## config.mk

```make
export PLATFORM = asap7
export DESIGN_NAME = swap_ctrl
export DESIGN_NICKNAME = d
export VERILOG_FILES = /design/src/rtl/swap_ctrl.sv
export SDC_FILE = /design/constraint.sdc
export NUM_CORES = 1
export LEC_CHECK = 0
export ABC_AREA = 1
export BUFFER_PORTS_ARGS = -buffer_cell BUFx4_ASAP7_75t_R
export CAP_MARGIN = 20
export CORE_UTILIZATION = 60
export CORNER = TC
export CTS_CLUSTER_SIZE = 24
export DETAILED_ROUTE_END_ITERATION = 10
export GPL_TIMING_DRIVEN = 1
export PLACE_DENSITY_LB_ADDON = 0.15
export SYNTH_ARGS = -nofsm -noshare
export SYNTH_HDL_FRONTEND = slang
export SYNTH_SLANG_ARGS = --single-unit
```

## constraint.sdc

```tcl
# times in ps, capacitances in fF
create_clock -name clk -period 470 [get_ports clk]
set_input_delay 47 -clock clk [delete_from_list [all_inputs] [get_ports clk]]
set_output_delay 47 -clock clk [all_outputs]
set_load 2 [all_outputs]
```

## src/rtl/swap_ctrl.sv

```systemverilog
// Swap controller: exchanges two register-file entries (read A, read B, write A, write B).
// Define SWAP_VERIFY_EN to add a read-back verify pass that drives the sticky err flag.
module swap_ctrl #(
  parameter int ADDR_WIDTH = 7,
  parameter int DATA_WIDTH = 8,
  parameter int CNT_WIDTH  = 16
) (
  input  logic                  clk,
  input  logic                  rst,
  input  logic                  start,
  input  logic [ADDR_WIDTH-1:0] addr_a,
  input  logic [ADDR_WIDTH-1:0] addr_b,
  output logic                  ready,
  output logic                  done,
  output logic [CNT_WIDTH-1:0]  swap_count,
  output logic                  err,
  output logic                  we,
  output logic [ADDR_WIDTH-1:0] address_w,
  output logic [ADDR_WIDTH-1:0] address_r,
  output logic [DATA_WIDTH-1:0] data_w,
  input  logic [DATA_WIDTH-1:0] data_r
);

`ifdef SWAP_VERIFY_EN
  typedef enum logic [2:0] {IDLE, RD_A, RD_B, WR_A, WR_B, DONE, VERIFY_A, VERIFY_B} state_t;
  logic err_reg;
`else
  typedef enum logic [2:0] {IDLE, RD_A, RD_B, WR_A, WR_B, DONE} state_t;
`endif

  state_t                state_reg, state_next;
  logic [ADDR_WIDTH-1:0] la_reg, lb_reg;
  logic [DATA_WIDTH-1:0] tmp_a_reg, tmp_b_reg;
  logic [CNT_WIDTH-1:0]  count_reg;
  // Last driven write address/data, so the write bus holds steady while we=0.
  logic [ADDR_WIDTH-1:0] aw_hold_reg;
  logic [DATA_WIDTH-1:0] dw_hold_reg;

  always_ff @(posedge clk) begin
    if (rst) begin
      state_reg   <= IDLE;
      la_reg      <= '0;
      lb_reg      <= '0;
      tmp_a_reg   <= '0;
      tmp_b_reg   <= '0;
      count_reg   <= '0;
      aw_hold_reg <= '0;
      dw_hold_reg <= '0;
`ifdef SWAP_VERIFY_EN
      err_reg     <= 1'b0;
`endif
    end else begin
      state_reg <= state_next;
      case (state_reg)
        IDLE: begin
          if (start) begin
            la_reg <= addr_a;
            lb_reg <= addr_b;
          end
        end
        RD_A: tmp_a_reg <= data_r;
        RD_B: tmp_b_reg <= data_r;
        WR_A, WR_B: begin
          aw_hold_reg <= address_w;
          dw_hold_reg <= data_w;
        end
        DONE: count_reg <= count_reg + 1'b1;
`ifdef SWAP_VERIFY_EN
        VERIFY_A: if (data_r != tmp_b_reg) err_reg <= 1'b1;
        VERIFY_B: if (data_r != tmp_a_reg) err_reg <= 1'b1;
`endif
        default: ;
      endcase
    end
  end

  always_comb begin
    state_next = state_reg;
    case (state_reg)
      IDLE:     if (start) state_next = RD_A;
      RD_A:     state_next = RD_B;
      RD_B:     state_next = WR_A;
      WR_A:     state_next = WR_B;
`ifdef SWAP_VERIFY_EN
      WR_B:     state_next = VERIFY_A;
      VERIFY_A: state_next = VERIFY_B;
      VERIFY_B: state_next = DONE;
`else
      WR_B:     state_next = DONE;
`endif
      DONE:     state_next = IDLE;
      default:  state_next = IDLE;
    endcase
  end

  always_comb begin
    ready     = 1'b0;
    done      = 1'b0;
    we        = 1'b0;
    address_w = aw_hold_reg;
    data_w    = dw_hold_reg;
    address_r = la_reg;
    case (state_reg)
      IDLE: ready = 1'b1;
      RD_B: address_r = lb_reg;
      WR_A: begin
        we        = 1'b1;
        address_w = la_reg;
        data_w    = tmp_b_reg;
      end
      WR_B: begin
        we        = 1'b1;
        address_w = lb_reg;
        data_w    = tmp_a_reg;
      end
`ifdef SWAP_VERIFY_EN
      VERIFY_B: address_r = lb_reg;
`endif
      DONE: done = 1'b1;
      default: ;
    endcase
  end

  assign swap_count = count_reg;
`ifdef SWAP_VERIFY_EN
  assign err = err_reg;
`else
  assign err = 1'b0;
`endif

endmodule

```

==> results of run 1 <==
[critical path, cell delays in order (launching register included)]
cell,delay (ps)
DFFHQNx1_ASAP7_75t_R,54
BUFx3_ASAP7_75t_R,31
INVx1_ASAP7_75t_R,22
AND3x1_ASAP7_75t_R,57
BUFx3_ASAP7_75t_R,45
NOR2x2_ASAP7_75t_R,19
INVx3_ASAP7_75t_R,22
OAI21x1_ASAP7_75t_R,16
BUFx4_ASAP7_75t_R,30
[cell type report]
class	count	share of cell area
Timing Repair Buffer	69	0.129
Multi-Input combinational cell	216	0.412
Clock buffer	13	0.0373
Sequential cell	64	0.341
Clock inverter	3	0.00506
Tie cell	1	0.000799
Tap cell	62	0.0330
Inverter	52	0.0421
[per-stage QoR]
| stage | util | std cells | power (mW) |
|---|---|---|---|
| after global placement | 0.725 | 464 | 0.256 |
| after CTS | 0.757 | 480 | 0.403 |
| final | 0.757 | 480 | 0.402 |
| after floorplan | - | 354 | 0.240 |
| after global routing | 0.757 | 480 | 0.411 |
| after detailed placement | 0.725 | 464 | 0.256 |
[metal layers]
| layer | up-vias | share of wire | GRT usage |
|---|---|---|---|
| M7 | - | 0 | 0 |
| M6 | 0 | 0 | 0 |
| M5 | 0 | 0.043 | 0.0278 |
| M4 | 40 | 0.092 | 0.0408 |
| M3 | 152 | 0.49 | 0.177 |
| M2 | 1646 | 0.38 | 0.189 |
| M1 | 1269 | - | - |
[placed cells by master, fill, tap and decap left out]
master | Yosys | final
OR3x1_ASAP7_75t_R | 14 | 14
BUFx3_ASAP7_75t_R | 6 | 3
NAND2x2_ASAP7_75t_R | 2 | 2
NAND3x1_ASAP7_75t_R | 5 | 5
NOR2x2_ASAP7_75t_R | 3 | 3
AND2x2_ASAP7_75t_R | 14 | 14
OA22x2_ASAP7_75t_R | 7 | 7
OA21x2_ASAP7_75t_R | 4 | 4
BUFx2_ASAP7_75t_R | 14 | 10
OAI21x1_ASAP7_75t_R | 22 | 22
AOI211x1_ASAP7_75t_R | 1 | 1
INVx3_ASAP7_75t_R | 1 | 2
BUFx4_ASAP7_75t_R | 0 | 65
NAND2x1_ASAP7_75t_R | 54 | 54
OA211x2_ASAP7_75t_R | 31 | 31
TIELOx1_ASAP7_75t_R | 1 | 1
DFFHQNx1_ASAP7_75t_R | 64 | 64
AO21x1_ASAP7_75t_R | 1 | 1
NOR3x1_ASAP7_75t_R | 2 | 2
INVx1_ASAP7_75t_R | 51 | 51
NOR2x1_ASAP7_75t_R | 28 | 28
BUFx24_ASAP7_75t_R | 0 | 3
AOI22x1_ASAP7_75t_R | 8 | 8
AND3x1_ASAP7_75t_R | 8 | 8
INVx5_ASAP7_75t_R | 0 | 2
OR2x2_ASAP7_75t_R | 1 | 1
BUFx6f_ASAP7_75t_R | 1 | 1
AOI21x1_ASAP7_75t_R | 11 | 11
[cell usage after synthesis, drive strengths merged]
master  number  share of area
OR2          1         0.0019
OA22         7          0.023
OAI21       22          0.057
DFFHQN      64           0.41
TIELO        1        0.00097
OA211       31          0.080
AOI21       11          0.028
AOI22        8          0.026
NOR3         2         0.0071
AO21         1         0.0019
NAND2       56           0.11
AND3         8          0.015
AOI211       1         0.0039
NOR2        31          0.064
OA21         4         0.0090
INV         52          0.051
NAND3        5          0.018
AND2        14          0.027
OR3         14          0.027
BUF         21          0.037
[logic make-up after synthesis]
| logic type | after synthesis |
|---|---|
| DFF | 64 |
| and+or+nand+nor | 131 |
| other | 1 |
| buffers and inverters | 73 |
| AOI/OAI and AO/OA | 85 |
[final timing paths]
check,slack (ps),cells after the start,end
worst min-delay path,14,2,aw_hold_reg[1]
worst max-delay path,58,8,data_w[6]
worst max register to register,168,4,tmp_b_reg[6]
worst min register to register,65,2,dw_hold_reg[7]
[power breakdown]
part	total, mW	switching, mW	internal, mW
Clock	0.153	0.0653	0.0878
Combinational	0.0656	0.0349	0.0307
Sequential	0.184	0.00713	0.177
Total	0.402	0.107	0.295
==> results list, run 1 <==
* Share of layout cells above drive strength 1: 0.354
* Cts hold-fix bufs: 0
- The number of setup buffers added after CTS is 0.
* Multi-input logic area: 22.6 sq um
* Number of buffers inserted during clock tree synthesis: 9
- Ratio of routed vias to standard cells: 6.47
* Remaining global-route overflow: 0
- Simple-gate share of the synthesized area: 0.271
* Overall die width: 10.7 um
* DP Worst Slack: 133 ps
* Run status: finished, final reports clean
* Pin count of the biggest net entering global routing: 29
- Endpoint kind of the worst setup timing path: primary output
- Clock latency on the worst-skew pair, taken at its later pin, is 66 ps.
* Net count of the mapped netlist: 379
* Total number of H-tree levels: 3
* Worst Path Max Fanout: 13
* Total number of yosys warnings: 1
- The first global-routing pass estimated 1310 um of wire.
- Detailed-routing iteration count for the pre-antenna-repair pass: 3
- Of the total synthesized cell area, the portion taken by full adders, half adders and majority gates is 0.
- Detailed placement finished with a half-perimeter wire length of 579 um.
- Required time of the critical path: 423 ps
* Hold Startpoint: rst
- Worst vdd rail ir drop: 2.02 mV
- Core region area: 72.3 sq um
- Routed length on M2: 299 um
* RSZ-0062 raised after global routing: no
- After synthesis, the largest family of logic cells by area is simple AND/OR/NAND/NOR gates.
- Detailed-route wire length: 794 um
- Initial Utilization: 0.626
* Final setup violating endpoints: 0
- The floorplan has 31 rows.
- Worst EP arrival: 365 ps
* Count of instances resized after the clock tree is built: 0
- After synthesis, the netlist uses 25 different library cells.
- The worst register-to-register path begins at state_reg[2].
- Clock-pin slew was measured on the worst setup and hold paths at 36 ps.
* Kind of launch point of the worst setup path: flop
- Synthesis-stage register bit count: 64
- Number of global-route vias before repair: 3,007
- CTS sink count: 64
- DRC marker count from the first detailed-route iteration: 86
- M4 routed WL: 73 um
- The count of nets left with antenna violations once routing finished came out at 0.
- Average detailed-routed wire length per instance: 1.65 um
* Num ports: 67
- Total of buffers placed on input and output ports: 65
- Crit Path Category: reg2out
- Cell Area, Placed: 52.4 sq um
- For the final routed database, the setup TNS stands at 0 ps.
* Max FFs per register: 16
- Minimum clock period: 412 ps
- Max-slew violation count: 0
- Synthesized-area fraction occupied by ao, oa, aoi and oai cells: 0.228
- Cell Pwr Density: 7350 nW/um^2
* Final design area excluding fillers: 54.8 sq um
- In this run the mean area of a mapped cell was 0.128 sq um.
* Count of filler cells inserted in the layout: 367
- Buffer depth of the longest clock path: 2
- Total number of nets in the final design: 438
- Count of final hold-check violations: 0
- For this design the static power due to leakage is 52.9 nW.
* Post-synthesis sequential area ratio: 0.412
- At the end of routability-driven placement, the weighted congestion stood at 0.546.
* Die height: 10.7 um
- After detailed routing, the M3 layer carries 387 um of wire.
- GRT Total Usage: 0.0891
- In this run the tightest slew margin relative to its limit is 0.315.
* TritonCTS clock tree: built
* Layout area overhead: 20.9%
- Hold timing on the final database bottoms out at a slack of 13.8 ps.
- The root buffer cell chosen for the clock tree is BUFx2_ASAP7_75t_R.
* ANT cells: 0
- Worst setup path startpoint: state_reg[1]
* Detailed-route via count: 3,107
- # Max-Cap Violations: 0
* Netlist Area Pre-Place: 45.3 sq um
- Post-route clock period utilization: 0.877
- Clock skew after layout: 7.67 ps
- Synthesis handed over a netlist of 354 instances.
- For this run, design rule violations remaining after detail routing come to 0.
* Flip-flop and latch area: 18.7 sq um
* Maximum operating frequency: 2430 MHz
- Once routing completed, OpenROAD measured the worst setup slack at 57.9 ps.
- Floorplan die area: 114 sq um
- Of the total synthesized cell area, the portion taken by XOR and XNOR cells is 0.
* Kind of path behind the tightest hold check: in2reg
- At the pin with the least slew margin, the transition time is 219 ps.
No activity file was read; power rests on OpenSTA's default activity.
==> run 2, diff against run 1 <==
--- a/config.mk
+++ b/config.mk
@@ -8,7 +8,7 @@
 export ABC_AREA = 1
 export BUFFER_PORTS_ARGS = -buffer_cell BUFx4_ASAP7_75t_R
 export CAP_MARGIN = 20
-export CORE_UTILIZATION = 60
+export CORE_UTILIZATION = 45
 export CORNER = TC
 export CTS_CLUSTER_SIZE = 24
 export DETAILED_ROUTE_END_ITERATION = 10
==> run 2 against run 1 <==
Net effect: total power fell by 12%; sequential power barely moved; clock skew fell by 1.2 ps; first-iteration DRC count fell by 13%; die area rose by 27%; maximum frequency fell by 1.9%; largest cell class unchanged; largest power group unchanged.
==> results list, run 2 (synthesis gave the netlist of run 1 again) <==
- The worst min-delay path endpoint was aw_hold_reg[0] (was aw_hold_reg[1]).
* Terminus of the critical flop-to-flop path: dw_hold_reg[1] (was tmp_b_reg[6])
- Total instance count after detailed placement: 476 (was 464)
* Overall die width: 12.0 um (was 10.7 um)
* Maximum operating frequency: 2380 MHz (was 2430 MHz)
* RSZ-0062 raised after global routing: no (unchanged)
- Detailed-routing iteration count for the pre-antenna-repair pass: 2 (was 3)
* Average detailed-routed wire length per instance: 1.63 um (was 1.65 um)
* CTS sink count: 64 (unchanged)
* Floorplan die area: 145 sq um (was 114 sq um)
- The clock transition at the register clock pins on the worst setup and hold paths after CTS came to 33 ps (was 36 ps).
* Minimum clock period: 420 ps (was 412 ps)
- Endpoint kind of the worst setup timing path: primary output (unchanged)
- The maximum cell stage delay along the critical path came to 65 ps (was 57 ps).
- The post-route antenna net violation count came to 0 (unchanged).
* Count of instances resized after the clock tree is built: 0 (unchanged)
- The floorplan die height is 12.0 um (was 10.7 um).
* Startpoint of the lowest-slack register-to-register path: state_reg[1] (was state_reg[2])
- Cell Pwr Density: 6550 nW/um^2 (was 7350 nW/um^2)
- Num ports: 67 (unchanged)
- Core region area: 97.1 sq um (was 72.3 sq um)
- The number of flip-flops under the largest register name came to 16 (unchanged).
- The total clock buffers created by CTS is 9 (unchanged).
- Pin count of the biggest net entering global routing: 29 (unchanged)
- CP Cell Sequence: BUFx3 > INVx1 > AND3x1 > BUFx3 > NOR2x2 > INVx3 > OAI21x1 > BUFx4 (unchanged).
* Non-filler cells in the finished layout: 492 (was 480)
* Max-slew violation count: 0 (unchanged)
- Most common cell after layout, fill and taps aside: BUFx4_ASAP7_75t_R (unchanged)
- The startpoint of the tightest hold check path was rst (unchanged).
* Crit Path Category: reg2out (unchanged)
- Required time of the critical path: 423 ps (about the same)
- The buffers inserted during post-CTS setup optimization came to 0 (unchanged).
- Hold Path Depth: 2 (unchanged)
- Total of buffers placed on input and output ports: 65 (unchanged)
- GRT Total Usage: 0.0710 (was 0.0891)
- The total leakage power was 51.6 nW (was 52.9 nW).
- WL M3: 373 um (was 387 um)
- Commonest non-fill, non-tap cells in the layout: BUFx4_ASAP7_75t_R (65), DFFHQNx1_ASAP7_75t_R (64), NAND2x1_ASAP7_75t_R (54), INVx1_ASAP7_75t_R (51), OA211x2_ASAP7_75t_R (31) (unchanged).
- Final weighted congestion of routability-driven global placement: 0.523 (was 0.546)
- Count of final hold-check violations: 0 (unchanged)
* Master cell of the clock root buffer: BUFx2_ASAP7_75t_R (unchanged)
- The sum of negative setup slack came to 0 ps (unchanged).
* Kind of path behind the tightest hold check: in2reg (unchanged)
- Kind of launch point of the worst setup path: flop (unchanged)
- The effective utilization at floorplan is 0.466 (was 0.626).
- TritonCTS clock tree: built (unchanged)
- Cell mode on critical path: BUFx3_ASAP7_75t_R (unchanged)
- Clock skew after layout: 6.44 ps (was 7.67 ps)
* Remaining global-route overflow: 0 (unchanged)
- M4 routed WL: 61 um (was 73 um)
* Total number of nets in the final design: 440 (was 438)
- The count of maximum capacitance violations is 0 (unchanged).
- The antenna diode count was 0 (unchanged).
* Total number of H-tree levels: 3 (unchanged)
- The later-pin clock latency in the skew report was 62 ps (was 66 ps).
* Wire length of the first global-routing pass: 1370 um (was 1310 um)
- The combined buffer and inverter count along the critical path came to 5 (unchanged).
- Slowest cell on crit path: AND3x1_ASAP7_75t_R (unchanged)
- Final setup violating endpoints: 0 (unchanged)
* Detailed-route via count: 3,081 (was 3,107)
- The number of global-route vias before repair was 3,097 (was 3,007).
* Worst EP arrival: 373 ps (was 365 ps)
- The post-detailed-route DRC marker count was 0 (unchanged).
* Worst max-slew margin expressed relative to the limit: 0.540 (was 0.315)
* R2r setup slk: 166 ps (was 168 ps)
* Worst vdd rail ir drop: 1.91 mV (was 2.02 mV)
* Worst-case hold slack: 16.4 ps (was 13.8 ps)
- Routed length on M2: 329 um (was 299 um)
- Worst Max-Slew Pin Slew: 147 ps (was 219 ps)
- The depth of the worst register-to-register path was 8 (was 4).
- Worst Path Max Fanout: 13 (unchanged)
- Cts hold-fix bufs: 0 (unchanged)
- Ratio of routed vias to standard cells: 6.26 (was 6.47)
- Share of layout cells above drive strength 1: 0.357 (was 0.354)
- Run status: finished, final reports clean (unchanged).
* Std-Cell Rows: 36 (was 31)
* Post-route clock period utilization: 0.893 (was 0.877)
* HPWL after detailed placement: 598 um (was 579 um)
- The kind of cell adding the most delay to the critical path is buffers and inverters (unchanged).
* DRC marker count from the first detailed-route iteration: 75 (was 86)
- Layout area overhead: 20.1% (was 20.9%)
- The total length of routed wires came to 804 um (was 794 um).
- The maximum clock path buffer count came to 2 (unchanged).
run 2: cell count changes in the layout (fill, tap and decap cells not counted), sizes merged:
cell and change:
BUF +4, INV -2
run 2: how the worst max path moves through the flow:
stage | cells after the start | from | to
6_report | 8 | state_reg[1] | data_w[1]
5_1_grt | 8 | state_reg[1] | data_w[5]
4_1_cts | 8 | state_reg[1] | data_w[3]
3_5_place_dp | 8 | state_reg[1] | data_w[3]
3_3_place_gp | 8 | state_reg[1] | data_w[7]
2_1_floorplan | 6 | state_reg[2] | address_w[0]
run 2: routing by layer:
metal | share of wire | track usage
M6 | 0 | 0
M4 | 0.076 | 0.0258
M7 | 0 | 0
M2 | 0.41 | 0.159
M3 | 0.46 | 0.134
M5 | 0.047 | 0.0303
run 2: layout make-up:
cell class	count	area [sq um]
Multi-Input combinational cell	216	22.6
Fill cell	558	42.7
Clock inverter	1	0.0729
Tie cell	1	0.0437
Clock buffer	15	1.44
Tap cell	72	2.10
Sequential cell	64	18.7
Timing Repair Buffer	71	7.16
Inverter	52	2.30
run 2: power breakdown:
part	internal (mW)	total [mW]	switching, mW	leakage (nW)
registers	0.177	0.184	0.00705	14.2
logic	0.0308	0.0655	0.0347	35.7
clock network	0.0495	0.107	0.0574	1.71
total	0.257	0.356	0.0991	51.6
run 2: through the flow:
step | power, mW | util | area [sq um] | worst slack [ps]
final | 0.356 | 0.560 | 54.4 | 50.1
after global routing | 0.366 | 0.560 | 54.4 | 32.1
after CTS | 0.358 | 0.560 | 54.4 | 47.2
after detailed placement | 0.257 | 0.544 | 52.9 | 120
after global placement | 0.257 | 0.544 | 52.9 | 126
after floorplan | 0.240 | - | 45.3 | 203
==> run 3, diff against run 2 <==
--- a/config.mk
+++ b/config.mk
@@ -10,6 +10,7 @@
 export CAP_MARGIN = 20
 export CORE_UTILIZATION = 45
 export CORNER = TC
+export CTS_BUF_LIST = BUFx4_ASAP7_75t_R BUFx8_ASAP7_75t_R BUFx16f_ASAP7_75t_R
 export CTS_CLUSTER_SIZE = 24
 export DETAILED_ROUTE_END_ITERATION = 10
 export GPL_TIMING_DRIVEN = 1
==> run 3 against run 2 <==
Net effect: first-iteration DRC count fell by 2.7%; worst hold slack improved by 5.1 ps; register-to-register slack improved by 2 ps; non-clock buffer count did not move; via count fell by 0.71%; count of clock-buffer cells in the layout fell by 2; global-route usage fell by 0.11 points; maximum frequency rose by 1.4%; routed wire length fell by 1.7%; sequential power barely moved; critical path type unchanged; largest cell class unchanged; highest routed layer unchanged.
==> results list, run 3 (synthesis gave the netlist of run 1 again) <==
* Minimum clock period: 414 ps (was 420 ps)
- The global-route usage over all layers came to 0.0699 (was 0.0710).
- The proportion of layout cells with a drive suffix above 1 is 0.357 (unchanged).
* Number of global-route vias before repair: 3,084 (was 3,097)
- Total number of H-tree levels: 3 (unchanged)
- Sum of negative setup slack: 0 ps (unchanged)
- CP Cell Sequence: BUFx3 > INVx1 > AND3x1 > BUFx3 > NOR2x2 > INVx3 > OAI21x1 > BUFx4 (unchanged).
- DP Worst Slack: 120 ps (unchanged)
* Endpoint kind of the worst setup timing path: primary output (unchanged)
* Number of buffers inserted during clock tree synthesis: 9 (unchanged)
- The launching element type of the critical path is a flop (unchanged).
- The maximum cell stage delay along the critical path came to 65 ps (about the same).
- The detailed router's first-iteration violation count is 73 (was 75).
* # Max-Cap Violations: 0 (unchanged)
* Die height: 12.0 um (unchanged)
- Floorplan die area: 145 sq um (unchanged)
* Worst vdd rail ir drop: 2.19 mV (was 1.91 mV)
- The wire length on M4 is 63 um (was 61 um).
- Num ports: 67 (unchanged)
- The clock tree from TritonCTS was built (unchanged).
* Cell Area, Placed: 52.9 sq um (unchanged)
- The final cell utilization of the core came to 0.561 (was 0.560).
* Setup Buffers After CTS: 0 (unchanged)
* Final weighted congestion of routability-driven global placement: 0.523 (unchanged)
* Final total power: 0.364 mW (was 0.356 mW)
- The total leakage power is 51.8 nW (was 51.6 nW).
- The final-layout worst hold slack is 21.4 ps (was 16.4 ps).
- Total of buffers placed on input and output ports: 65 (unchanged)
- CTS sink count: 64 (unchanged)
- Crit Path Category: reg2out (unchanged)
- Final setup violating endpoints: 0 (unchanged)
- Master cell of the clock root buffer: BUFx4_ASAP7_75t_R (was BUFx2_ASAP7_75t_R)
* Worst setup path startpoint: state_reg[1] (unchanged)
- The antenna diode count is 0 (unchanged).
- Cell Pwr Density: 6680 nW/um^2 (was 6550 nW/um^2)
- The number of vias per cell was 6.22 (was 6.26).
- The total count of hold-check failures in the final report was 0 (unchanged).
* Total instance count after detailed placement: 476 (unchanged)
* Detailed-routing iteration count for the pre-antenna-repair pass: 2 (unchanged)
* Worst-path clk slew: 21 ps (was 33 ps)
- Most common cell after layout, fill and taps aside: BUFx4_ASAP7_75t_R (unchanged)
- The later-pin clock latency in the skew report is 61 ps (was 62 ps).
- Required time of the critical path: 423 ps (about the same)
- The pin count of the biggest net entering global routing was 29 (unchanged).
- Count of instances resized after the clock tree is built: 0 (unchanged)
- The synthesis-to-layout area growth came to 20.4% (was 20.1%).
* Cell mode on critical path: BUFx3_ASAP7_75t_R (unchanged)
- The post-route antenna net violation count came to 0 (unchanged).
- Max FFs per register: 16 (unchanged)
- The number of pins with negative max-slew slack in the final report came to 0 (unchanged).
- Run status: finished, final reports clean (unchanged)
- The number of standard cells in the final layout excluding fillers is 492 (unchanged).
- Final design area excluding fillers: 54.5 sq um (was 54.4 sq um)
* Wire length of the first global-routing pass: 1360 um (was 1370 um)
* RSZ-0062 raised after global routing: no (unchanged)
- The post-cts hold buffer count came to 0 (unchanged).
- WL M3: 366 um (was 373 um)
- The number of standard-cell rows in the floorplan is 36 (unchanged).
* HPWL after detailed placement: 598 um (unchanged)
- Commonest non-fill, non-tap cells in the layout: BUFx4_ASAP7_75t_R (76), DFFHQNx1_ASAP7_75t_R (64), NAND2x1_ASAP7_75t_R (54), INVx1_ASAP7_75t_R (51), OA211x2_ASAP7_75t_R (31) (was BUFx4_ASAP7_75t_R (65), DFFHQNx1_ASAP7_75t_R (64), NAND2x1_ASAP7_75t_R (54), INVx1_ASAP7_75t_R (51), OA211x2_ASAP7_75t_R (31))
- Buffer depth of the longest clock path: 2 (unchanged)
- The source of the worst register-to-register timing path is state_reg[1] (unchanged).
- The average wire length per cell after detail routing was 1.61 um (was 1.63 um).
* Post-route clock period utilization: 0.881 (was 0.893)
- Worst EP arrival: 367 ps (was 373 ps)
* Worst Max-Slew Pin Slew: 147 ps (about the same)
- Total number of nets in the final design: 440 (unchanged)
* Initial Utilization: 0.466 (unchanged)
* Hold Startpoint: rst (unchanged)
* Remaining global-route overflow: 0 (unchanged)
- Overall die width: 12.0 um (unchanged)
- The library cell contributing the largest single delay on the critical path is AND3x1_ASAP7_75t_R (unchanged).
* Kind of path behind the tightest hold check: in2reg (unchanged)
* Worst Path Max Fanout: 13 (unchanged)
- Detailed-route via count: 3,059 (was 3,081)
- Maximum operating frequency: 2410 MHz (was 2380 MHz)
- Routed length on M2: 323 um (was 329 um)
- Detailed-route DRC error count: 0 (unchanged)
- Detailed-route wire length: 790 um (was 804 um)
- Setup slack of the critical path after layout: 55.9 ps (was 50.1 ps)
- Clock skew after layout: 4.45 ps (was 6.44 ps)
- The core outline area was 97.1 sq um (unchanged).
- The max-slew headroom at the worst pin came to 0.541 (was 0.540).
[run 3: where the power goes]
part | internal [mW] | switching [mW]
combinational | 0.0308 | 0.0345
sequential | 0.177 | 0.00702
clock | 0.0578 | 0.0565
[run 3: final timing paths]
path | endpoint | slack, ps | depth (start not counted)
hold reg to reg | dw_hold_reg[7] | 67 | 2
setup / recovery | data_w[1] | 56 | 8
setup reg to reg | dw_hold_reg[1] | 168 | 8
hold / removal | aw_hold_reg[0] | 21 | 2
[run 3: layer usage]
layer | GRT usage | part of all wire | up-vias
M7 | 0 | 0 | -
M4 | 0.0258 | 0.080 | 42
M2 | 0.157 | 0.41 | 1606
M3 | 0.133 | 0.46 | 138
M1 | - | - | 1273
M6 | 0 | 0 | 0
M5 | 0.0261 | 0.046 | 0
[run 3: worst max-delay path: cells and delay by family, from the launching register on]
family / cells / cell delay (ps)
buf+inv: 5 / 155
simple gates: 2 / 83
flops: 1 / 50
compound gates: 1 / 16
[run 3: cell type report]
cell class | instances | area (sq um)
clock buffer | 13 | 1.47
clock inverter | 3 | 0.190
fill | 558 | 42.6
inverter | 52 | 2.30
multi-input combinational | 216 | 22.6
sequential | 64 | 18.7
tap | 72 | 2.10
tie | 1 | 0.0437
timing repair buffer | 71 | 7.16
